### config.mk
export PLATFORM = ihp-sg13g2
export DESIGN_NAME = issue_queue_flat
export DESIGN_NICKNAME = d
export VERILOG_FILES = /design/src/rtl/issue_queue_if.sv /design/src/rtl/issue_queue.sv /design/src/flat_wrapper.sv
export SDC_FILE = /design/constraint.sdc
export NUM_CORES = 2
export LEC_CHECK = 0
export BUFFER_PORTS_ARGS = -buffer_cell sg13g2_buf_2
export CAP_MARGIN = 5
export CORE_AREA = 24 24 484 487
export DETAILED_ROUTE_END_ITERATION = 7
export DIE_AREA = 0 0 508 511
export PLACE_DENSITY = 0.91
export SYNTH_ARGS = -nofsm -noshare
export SYNTH_HDL_FRONTEND = slang
export SYNTH_SLANG_ARGS = --single-unit
### constraint.sdc
create_clock -name clk -period 4.1 [get_ports clk]
set_clock_uncertainty 0.1 [all_clocks]
set_input_delay 0.41 -clock clk [delete_from_list [all_inputs] [get_ports clk]]
set_output_delay 0.41 -clock clk [all_outputs]
set_load 0.02 [all_outputs]
### src/rtl/issue_queue_if.sv
// Bundle of the issue queue's dispatch, wakeup, select and issue signals.
//
// Handshake semantics: a dispatch transfers on a cycle where disp_valid and
// disp_ready are both high at the rising clock edge. disp_ready depends only
// on registered state, so it may be sampled before disp_valid is decided.
// grant, wb_valid and iss_valid are single-cycle qualifiers with no
// back-pressure: the receiver always accepts them.
interface issue_queue_if #(
    parameter int OPCODE_WIDTH = 7,
    parameter int AGE          = 5,
    parameter int TAG          = 6,
    parameter int PAYLOAD      = 64
);
    logic                    flush;
    logic                    disp_valid;
    logic                    disp_ready;
    logic [OPCODE_WIDTH-1:0] disp_op;
    logic [TAG-1:0]          disp_src1_tag;
    logic [TAG-1:0]          disp_src2_tag;
    logic                    disp_src1_rdy;
    logic                    disp_src2_rdy;
    logic [PAYLOAD-1:0]      disp_payload;
    logic                    wb_valid;
    logic [TAG-1:0]          wb_tag;
    logic [OPCODE_WIDTH-1:0] op [16];
    logic [15:0]             req;
    logic [AGE-1:0]          age [16];
    logic                    grant;
    logic [3:0]              grant_addr;
    logic                    iss_valid;
    logic [OPCODE_WIDTH-1:0] iss_op;
    logic [PAYLOAD-1:0]      iss_payload;
    logic [4:0]              count;

    modport master (
        output flush, disp_valid, disp_op, disp_src1_tag, disp_src2_tag,
               disp_src1_rdy, disp_src2_rdy, disp_payload, wb_valid, wb_tag,
               grant, grant_addr,
        input  disp_ready, op, req, age, iss_valid, iss_op, iss_payload, count
    );

    modport slave (
        input  flush, disp_valid, disp_op, disp_src1_tag, disp_src2_tag,
               disp_src1_rdy, disp_src2_rdy, disp_payload, wb_valid, wb_tag,
               grant, grant_addr,
        output disp_ready, op, req, age, iss_valid, iss_op, iss_payload, count
    );
endinterface

### src/rtl/issue_queue.sv
// 16-entry out-of-order issue queue. Entries wait for both source operands,
// expose op/req/age to an external age-based select arbiter, and free the
// granted entry while registering the issued instruction. Ages of valid
// entries are always the unique values 0..count-1 in program order.
module issue_queue #(
    parameter int OPCODE_WIDTH = 7,
    parameter int AGE          = 5,
    parameter int TAG          = 6,
    parameter int PAYLOAD      = 64
) (
    input logic         clk,
    input logic         rst_n,
    issue_queue_if.slave bus
);
    localparam int N = 16;

    logic [N-1:0]            valid_q;
    logic [OPCODE_WIDTH-1:0] op_q      [N];
    logic [TAG-1:0]          s1_tag_q  [N];
    logic [TAG-1:0]          s2_tag_q  [N];
    logic [N-1:0]            s1_rdy_q;
    logic [N-1:0]            s2_rdy_q;
    logic [AGE-1:0]          age_q     [N];
    logic [PAYLOAD-1:0]      payload_q [N];
    logic [4:0]              count_q;
    logic                    iss_valid_q;
    logic [OPCODE_WIDTH-1:0] iss_op_q;
    logic [PAYLOAD-1:0]      iss_payload_q;

    logic [N-1:0]   req_int;
    logic [3:0]     free_idx;
    logic           disp_ready_int;
    logic           disp_fire;
    logic           issue_ok;
    logic [AGE-1:0] grant_age;
    logic [AGE-1:0] new_age;
    logic           byp1;
    logic           byp2;

    // Request vector, free-slot search and per-cycle event decode.
    always_comb begin
        req_int        = valid_q & s1_rdy_q & s2_rdy_q;
        free_idx       = 4'd0;
        // Scan downwards so the lowest invalid index wins.
        for (int i = N - 1; i >= 0; i--) begin
            if (!valid_q[i]) free_idx = 4'(i);
        end
        // Registered count only, so a same-cycle grant cannot open a slot.
        disp_ready_int = (count_q < 5'd16);
        disp_fire      = bus.disp_valid & disp_ready_int;
        // req already folds in valid, so a grant to an empty or waiting
        // entry is simply not an issue.
        issue_ok       = bus.grant & req_int[bus.grant_addr];
        grant_age      = age_q[bus.grant_addr];
        new_age        = AGE'(count_q) - AGE'(issue_ok);
        byp1 = bus.disp_src1_rdy | (bus.wb_valid & (bus.wb_tag == bus.disp_src1_tag));
        byp2 = bus.disp_src2_rdy | (bus.wb_valid & (bus.wb_tag == bus.disp_src2_tag));
    end

    // Entry storage: issue frees, wakeup sets ready bits, ages compact on
    // issue, and dispatch fills the lowest slot that was empty before the edge.
    always_ff @(posedge clk or negedge rst_n) begin
        if (!rst_n) begin
            valid_q  <= '0;
            s1_rdy_q <= '0;
            s2_rdy_q <= '0;
            for (int i = 0; i < N; i++) begin
                op_q[i]      <= '0;
                s1_tag_q[i]  <= '0;
                s2_tag_q[i]  <= '0;
                age_q[i]     <= '0;
                payload_q[i] <= '0;
            end
        end else if (bus.flush) begin
            valid_q <= '0;
        end else begin
            for (int i = 0; i < N; i++) begin
                if (valid_q[i]) begin
                    if (issue_ok && (4'(i) == bus.grant_addr)) begin
                        valid_q[i] <= 1'b0;
                    end else begin
                        if (bus.wb_valid && (s1_tag_q[i] == bus.wb_tag)) s1_rdy_q[i] <= 1'b1;
                        if (bus.wb_valid && (s2_tag_q[i] == bus.wb_tag)) s2_rdy_q[i] <= 1'b1;
                        if (issue_ok && (age_q[i] > grant_age)) age_q[i] <= age_q[i] - 1'b1;
                    end
                end else if (disp_fire && (4'(i) == free_idx)) begin
                    valid_q[i]   <= 1'b1;
                    op_q[i]      <= bus.disp_op;
                    s1_tag_q[i]  <= bus.disp_src1_tag;
                    s2_tag_q[i]  <= bus.disp_src2_tag;
                    s1_rdy_q[i]  <= byp1;
                    s2_rdy_q[i]  <= byp2;
                    age_q[i]     <= new_age;
                    payload_q[i] <= bus.disp_payload;
                end
            end
        end
    end

    // Occupancy counter.
    always_ff @(posedge clk or negedge rst_n) begin
        if (!rst_n) begin
            count_q <= '0;
        end else if (bus.flush) begin
            count_q <= '0;
        end else begin
            count_q <= count_q + 5'(disp_fire) - 5'(issue_ok);
        end
    end

    // Issue register toward register-read; iss_valid pulses once per issue.
    always_ff @(posedge clk or negedge rst_n) begin
        if (!rst_n) begin
            iss_valid_q   <= 1'b0;
            iss_op_q      <= '0;
            iss_payload_q <= '0;
        end else if (bus.flush) begin
            iss_valid_q <= 1'b0;
        end else begin
            iss_valid_q <= issue_ok;
            if (issue_ok) begin
                iss_op_q      <= op_q[bus.grant_addr];
                iss_payload_q <= payload_q[bus.grant_addr];
            end
        end
    end

    // Per-entry arbiter view; empty entries report age 0 and no request.
    always_comb begin
        for (int i = 0; i < N; i++) begin
            bus.op[i]  = op_q[i];
            bus.age[i] = valid_q[i] ? age_q[i] : '0;
        end
        bus.req = req_int;
    end

    assign bus.disp_ready  = disp_ready_int;
    assign bus.iss_valid   = iss_valid_q;
    assign bus.iss_op      = iss_op_q;
    assign bus.iss_payload = iss_payload_q;
    assign bus.count       = count_q;
endmodule

### src/flat_wrapper.sv
// flat-port wrapper written by rule: the top's interface ports become plain ports
module issue_queue_flat 
#(
    parameter int OPCODE_WIDTH = 7,
    parameter int AGE          = 5,
    parameter int TAG          = 6,
    parameter int PAYLOAD      = 64
)
  (clk, rst_n, bus_flush, bus_disp_valid, bus_disp_op, bus_disp_src1_tag, bus_disp_src2_tag, bus_disp_src1_rdy, bus_disp_src2_rdy, bus_disp_payload, bus_wb_valid, bus_wb_tag, bus_grant, bus_grant_addr, bus_disp_ready, bus_op, bus_req, bus_age, bus_iss_valid, bus_iss_op, bus_iss_payload, bus_count);
  issue_queue_if #(.OPCODE_WIDTH(OPCODE_WIDTH), .AGE(AGE), .TAG(TAG), .PAYLOAD(PAYLOAD)) bus_i ();
  input logic clk;
  input logic rst_n;
  input wire logic [$bits(bus_i.flush)-1:0] bus_flush;
  input wire logic [$bits(bus_i.disp_valid)-1:0] bus_disp_valid;
  input wire logic [$bits(bus_i.disp_op)-1:0] bus_disp_op;
  input wire logic [$bits(bus_i.disp_src1_tag)-1:0] bus_disp_src1_tag;
  input wire logic [$bits(bus_i.disp_src2_tag)-1:0] bus_disp_src2_tag;
  input wire logic [$bits(bus_i.disp_src1_rdy)-1:0] bus_disp_src1_rdy;
  input wire logic [$bits(bus_i.disp_src2_rdy)-1:0] bus_disp_src2_rdy;
  input wire logic [$bits(bus_i.disp_payload)-1:0] bus_disp_payload;
  input wire logic [$bits(bus_i.wb_valid)-1:0] bus_wb_valid;
  input wire logic [$bits(bus_i.wb_tag)-1:0] bus_wb_tag;
  input wire logic [$bits(bus_i.grant)-1:0] bus_grant;
  input wire logic [$bits(bus_i.grant_addr)-1:0] bus_grant_addr;
  output wire logic [$bits(bus_i.disp_ready)-1:0] bus_disp_ready;
  output wire logic [$bits(bus_i.op)-1:0] bus_op;
  output wire logic [$bits(bus_i.req)-1:0] bus_req;
  output wire logic [$bits(bus_i.age)-1:0] bus_age;
  output wire logic [$bits(bus_i.iss_valid)-1:0] bus_iss_valid;
  output wire logic [$bits(bus_i.iss_op)-1:0] bus_iss_op;
  output wire logic [$bits(bus_i.iss_payload)-1:0] bus_iss_payload;
  output wire logic [$bits(bus_i.count)-1:0] bus_count;
  assign bus_i.flush = bus_flush;
  assign bus_i.disp_valid = bus_disp_valid;
  assign bus_i.disp_op = bus_disp_op;
  assign bus_i.disp_src1_tag = bus_disp_src1_tag;
  assign bus_i.disp_src2_tag = bus_disp_src2_tag;
  assign bus_i.disp_src1_rdy = bus_disp_src1_rdy;
  assign bus_i.disp_src2_rdy = bus_disp_src2_rdy;
  assign bus_i.disp_payload = bus_disp_payload;
  assign bus_i.wb_valid = bus_wb_valid;
  assign bus_i.wb_tag = bus_wb_tag;
  assign bus_i.grant = bus_grant;
  assign bus_i.grant_addr = bus_grant_addr;
  assign bus_disp_ready = bus_i.disp_ready;
  assign bus_op = {>>{bus_i.op}};
  assign bus_req = bus_i.req;
  assign bus_age = {>>{bus_i.age}};
  assign bus_iss_valid = bus_i.iss_valid;
  assign bus_iss_op = bus_i.iss_op;
  assign bus_iss_payload = bus_i.iss_payload;
  assign bus_count = bus_i.count;
  issue_queue #(.OPCODE_WIDTH(OPCODE_WIDTH), .AGE(AGE), .TAG(TAG), .PAYLOAD(PAYLOAD)) u_core (.clk(clk), .rst_n(rst_n), .bus(bus_i));
endmodule
# Yosys cells after proc, flatten, opt, wreduce, memory -nomap -nowiden
# Cells that the tools add are included.
totals:
  inputBits: 101
  out_inout_bits: 286
  register_bits: 1533
  wordCells: 758
classes:
  eq_ne: 128
  reduce_logical: 163
  order_cmp: 19
  bitwise: 26
  muxes: 286
  addsub: 19
ops:
  columns: ["operator", "count"]
  rows:
  - ["5-bit two-way mux", 83]
  - ["64-bit binary-select mux with 4-bit select", 1]
  - ["6-bit == test", 34]
  - ["4-bit AND reduction", 48]
  - ["1-bit two-way mux", 178]
  - ["64-bit two-way mux", 2]
  - ["2-bit != test, second input constant", 64]
  - ["5-bit greater-than comparator", 16]
  - ["1-bit logical AND", 80]
  - ["5-bit by 1-bit subtractor with 5-bit output, second input constant", 16]
  - ["4-bit == test, first input constant", 16]
  - ["4-bit two-way mux", 16]
  - ["3-bit AND reduction", 16]
  - ["16-bit bitwise AND", 2]
  - ["3-bit by 4-bit == test with 1-bit output, first input constant", 8]
  - ["2-bit nonzero test", 16]
  - ["7-bit binary-select mux with 4-bit select", 1]
  - ["5-bit binary-select mux with 4-bit select", 1]
  - ["1-bit inverter", 17]
  - ["2-bit by 4-bit == test with 1-bit output, first input constant", 4]
  - ["16-bit two-way mux", 1]
  - ["7-bit two-way mux", 2]
  - ["5-bit by 1-bit subtractor with 5-bit output", 2]
  - ["1-bit by 4-bit == test with 1-bit output, first input constant", 2]
  - ["10 further kinds", 15]

# Longest topological paths before layout
logic_depth:
  ltp_word: 21
  ltp_mapped: 17
  ltp_nobuf: 10

# Least setup slack after synthesis
# Ideal clock, no wire load.
synth_path:
  path_type: "in2reg"
  startpoint: "input bus_grant_addr[0]"
  endpoint: "register u_core.age_q[37] (netlist name)"
  arrival_time_ns: 2.156
  cell_stages: 16
  n_path_buf: 7
  path_slack_ns: 1.705
  setup_time_ns: 0.138
  t_required_ns: 3.862
  cell_sequence: "buf_8 -> buf_16 -> mux2_1 -> mux4_1 -> buf_8 -> mux2_1 -> buf_4 -> buf_16 -> buf_16 -> a221oi_1 -> a21o_1 -> a22oi_1 -> buf_4 -> nor4_1 -> mux2_1 -> a221oi_1"
synth_between:
  elab_chain_cells: 8
  elab_cells_between_ends: 17
  classes_between: "add/sub (1); order compare (1); eq/ne (3); mux (7); bitwise (2); reduce/logical (3)"
synth_rtl:
  columns: ["element", "line", "source"]
  rows:
  - ["start: declaration", "flat_wrapper.sv:24", "input wire logic [$bits(bus_i.grant_addr)-1:0] bus_grant_addr;"]
  - ["4-bit inverter with 5-bit output (not written as such)", "issue_queue.sv:54", "grant_age = age_q[bus.grant_addr];"]
  - ["5-bit binary-select mux with 4-bit select", "issue_queue.sv:54", null]
  - ["5-bit two-way mux (not written as such) (2 in series)", "issue_queue.sv:54", null]
  - ["5-bit greater-than comparator", "issue_queue.sv:84", "if (issue_ok && (age_q[i] > grant_age)) age_q[i] <= age_q[i] - 1'b1;"]
  - ["1-bit logical AND", "issue_queue.sv:84", null]
  - ["2-bit != test (no source line)", null, null]
  - ["4-bit AND reduction (no source line)", null, null]
  - ["end signal: indexed assignment", "issue_queue.sv:93", "age_q[i] <= new_age;"]
  - ["end: declaration", "issue_queue.sv:23", "logic [AGE-1:0] age_q [N];"]
# Parallel ways exist; a longest one is shown, timed or not. The select of a mux whose other input is x is not followed.
# A chain may end at the register's enable or synchronous reset.

# Worst setup path in the final report
layout_path:
  startpoint: "register u_core.valid_q[9]"
  endpoint: "register u_core.op_q (netlist bit u_core.bus.op[93])"
layout_between:
  elab_chain_cells: 13
layout_rtl:
  columns: ["element", "line", "source"]
  rows:
  - ["start: declaration", "issue_queue.sv:17", "logic [N-1:0] valid_q;"]
  - ["start signal: assignment", "issue_queue.sv:64", "valid_q <= '0;"]
  - ["start signal: assignment", "issue_queue.sv:75", "valid_q <= '0;"]
  - ["start signal: indexed assignment", "issue_queue.sv:80", "valid_q[i] <= 1'b0;"]
  - ["4-bit two-way mux (10 in series)", "issue_queue.sv:46", "if (!valid_q[i]) free_idx = 4'(i);"]
  - ["2-bit by 4-bit == test with 1-bit output", "issue_queue.sv:86", "end else if (disp_fire && (4'(i) == free_idx)) begin"]
  - ["1-bit logical AND", "issue_queue.sv:86", null]
  - ["3-bit AND reduction (no source line)", null, null]
  - ["end signal: indexed assignment", "issue_queue.sv:88", "op_q[i] <= bus.disp_op;"]
  - ["end: declaration", "issue_queue.sv:18", "logic [OPCODE_WIDTH-1:0] op_q [N];"]
# Every way passes these cells.

==> qor.yml <==
clock_tree:
  root_buffer: "buf_16"
  cts.sinks: 1533
  cts_resized: 0
  cts_setup_buffers: 0
  holdBufCountCts: 15
  h-tree-depth: 5
  cts-buffers-inserted: 241
  clkLatencyLatePin_ps: 440
  clk_path_buf_depth: 4
  tritoncts: "done"
  clkTransAtPathRegs_ps: 30
power:
  p_leak_nw: 4940
  internal_power_mw: 31.2
  p_clk_frac: 0.350
  p_sw_mw: 6.55
  sw_frac_of_total: 0.174
  p_per_area_nw_per_um2: 246
  vdd_drop_max_mv: 6.02
  sequentialPowerShare: 0.575
  pwr-share-comb: 0.075
  power_mw: 37.7
timing:
  fmax_mhz: 292
  rsz0062_at_grt: "no"
  setup_tns_ps: 0
  slew-limit-headroom: 0.538
  finalHoldWorstSlack_ps: 96.7
  final.period_utilization: 0.834
  finalCriticalPeriod_ps: 3420
  tightest_slew_ps: 1160
  hold_viol_final: 0
  slew_violations: 0
  setup_viol_count_final: 0
  drv_fanout: 1
detailed_routing:
  antenna_left: 0
  post-route-drc-count: 0
  first_pass_iters: 5
  drt_wl_total_um: 337000
  avgViaCountPerCell: 8.42
  drt_iter0_drc: 5422
  via_count: 54741
  post_drt_wl_per_cell_um: 51.9
worst_setup_path:
  path_common_cell: "buf_1"
  cpMaxStageDelayCell: "nor3_1"
  startpoint_type: "register"
  r2r-end: "u_core.bus.op[93]"
  worstPathCellList: "buf_1 > inv_2 > nor3_1 > a221oi_1 > nand3b_1 > buf_1 > nor3_1 > buf_2 > buf_1 > mux2_1"
  critical_path.max_fanout: 8
  path_class: "reg2reg"
  regToRegStartpoint: "u_core.valid_q[9]"
  r2r_cells: 10
  critical_path.max_stage_delay_ps: 910
  r2r_setup_slack_ps: 680
  arrival_ps: 3630
  endpoint_kind: "register"
  required_ps: 4310
global_routing:
  grt_usage: 0.157
  grt_pass1_vias: 53694
  overflow: 0
  grt_pass1_wl_um: 470000
  antenna_found_initial: 0
  grt_max_degree: 17
synthesis:
  synth_cells: 5574
  synth_top_area_cell: "dfrbpq_1"
  yosys.area_share.simple: 0.0522
  ys_ff_latch: 1533
  synthXorXnorAreaFrac: 0.0229
  avgSynthCellArea_um2: 24.6
  ys_top_cells_by_area: "dfrbpq_1 (55%), mux2_1 (19%), mux4_1 (10%), buf_1 (2.2%), xnor2_1 (2.2%)"
  netlist_area_um2: 137000
  synth.distinct_cells: 37
  synth_mux_area_frac: 0.295
  ys_seq_area_frac: 0.549
  syn_nets: 5675
  synth_comb_area_leader: "multiplexers"
  synth-compound-area-share: 0.0332
  yosysWarningCount: 1
  synth_ff_type: "dfrbpq_1"
  netlist.area_leader.share: 0.549
min_path:
  whs_path_depth: 2
  hp-class: "in2reg"
  min_to: "u_core.payload_q[266]"
  holdCritStartpoint: "bus_disp_payload[10]"
place:
  portBuffers: 386
  place_inst: 6233
  dp_hpwl_um: 228000
  place.gp.congestion: 0.603
floorplanning:
  core_um2: 210000
  n_tap_cell: 0
  die_area_um2: 260000
  std_cell_rows: 121
  fp.dieW_um: 508
  io_pins: 387
  die_y_um: 511
  start_util: 0.651
layout:
  fin_nets: 6606
  syn2layout_area_growth_pct: 11.8
  diodes: 0
  instances_no_fill: 6504
  final_common_cell: "dfrbpq_1"
  most-common-layout-cells: "dfrbpq_1 (1533), mux2_1 (1450), buf_1 (887), buf_2 (443), mux4_1 (369)"
  drive_above_1_share: 0.111
  n_fill_cell: 7236
job:
  max_cap_viol_count: 0
outcome:
  failed_checks: "fanout limit"
  outcome: "complete, but fails checks"
-- area by class of cell --
class	count	area, um^2	area share
clock buffers	242	11000	0.0716
inverters	91	506	0.00331
multi-input cells	3257	55200	0.361
flip-flops and latches	1533	75100	0.491
repair buffers	1381	11300	0.0741
-- sequential cells by signal, indices dropped and copies added, names as in the netlist --
signal	count
u_core.bus.op	112
u_core.bus.iss_op	7
u_core.s2_tag_q	96
u_core.s1_rdy_q	16
u_core.payload_q	1024
u_core.age_q	80
u_core.bus.count	5
u_core.bus.iss_payload	64
u_core.valid_q	16
u_core.s2_rdy_q	16
u_core.bus.iss_valid	1
u_core.s1_tag_q	96
-- worst max path at each step --
stage                                 start                    end  slack, ps
after floorplan           bus_grant_addr[0]       u_core.age_q[37]       1710
after global placement    u_core.valid_q[9]    u_core.s1_tag_q[82]        800
after detailed placement  u_core.valid_q[9]      u_core.bus.op[97]        730
after CTS                 u_core.valid_q[9]  u_core.payload_q[886]        650
after global routing      u_core.valid_q[9]  u_core.payload_q[886]        460
final                     u_core.valid_q[9]      u_core.bus.op[93]        680
-- stage by stage --
stage,util,area [um^2],setup slack [ps]
floorplan,-,137000,1710
global placement,0.674,142000,804
detailed placement,0.674,142000,732
CTS,0.727,153000,652
global route,0.728,153000,460
finish,0.728,153000,680
-- power by group through the flow --
stage / sequential [mW] / combinational [mW] / clock, mW
2_1_floorplan: 21.7 / 1.87 / 0
3_3_place_gp: 21.8 / 2.58 / 0
3_5_place_dp: 21.8 / 2.66 / 0
4_1_cts: 21.7 / 2.73 / 13.0
5_1_grt: 21.7 / 2.96 / 13.6
6_report: 21.7 / 2.82 / 13.2
-- kinds of logic (layout without fill, tap and decap cells) --
kind of cell	Yosys count	in the layout
multiplexers	1819	1819
flip-flops	1533	1533
buffers and inverters	784	1714
AND/OR/NAND/NOR	782	782
AO/OA/AOI/OAI	440	440
XOR/XNOR	216	216
-- synthesized netlist by cell type, drive strengths merged (16+ instances only) --
| cell type | number |
|---|---|
| o21ai | 132 |
| nor2b | 18 |
| mux4 | 369 |
| inv | 91 |
| and2 | 56 |
| a221oi | 66 |
| nor2 | 201 |
| nand2 | 120 |
| nor4 | 29 |
| xnor2 | 206 |
| nand3b | 16 |
| mux2 | 1450 |
| nor3 | 87 |
| buf | 693 |
| and3 | 28 |
| nand3 | 75 |
| nand2b | 30 |
| a21o | 31 |
| a22oi | 41 |
| dfrbpq | 1533 |
| a21oi | 170 |
| nand4 | 65 |
-- metal layers --
layer   vias up  wire length (um)  GRT usage
Metal1    23684                 -          -
Metal2    27306            167000      0.390
Metal3     3651            138000      0.234
Metal4      100             31800     0.0221
Metal5        -               971   0.000545
-- critical path, delay by kind of cell (launching register included) --
family / cells / cell delay, ps
AO/OA/AOI/OAI: 1 / 160
buffers and inverters: 5 / 1300
flip-flops: 1 / 220
multiplexers: 1 / 250
AND/OR/NAND/NOR: 3 / 1270
(Power assumes the default switching activity.)
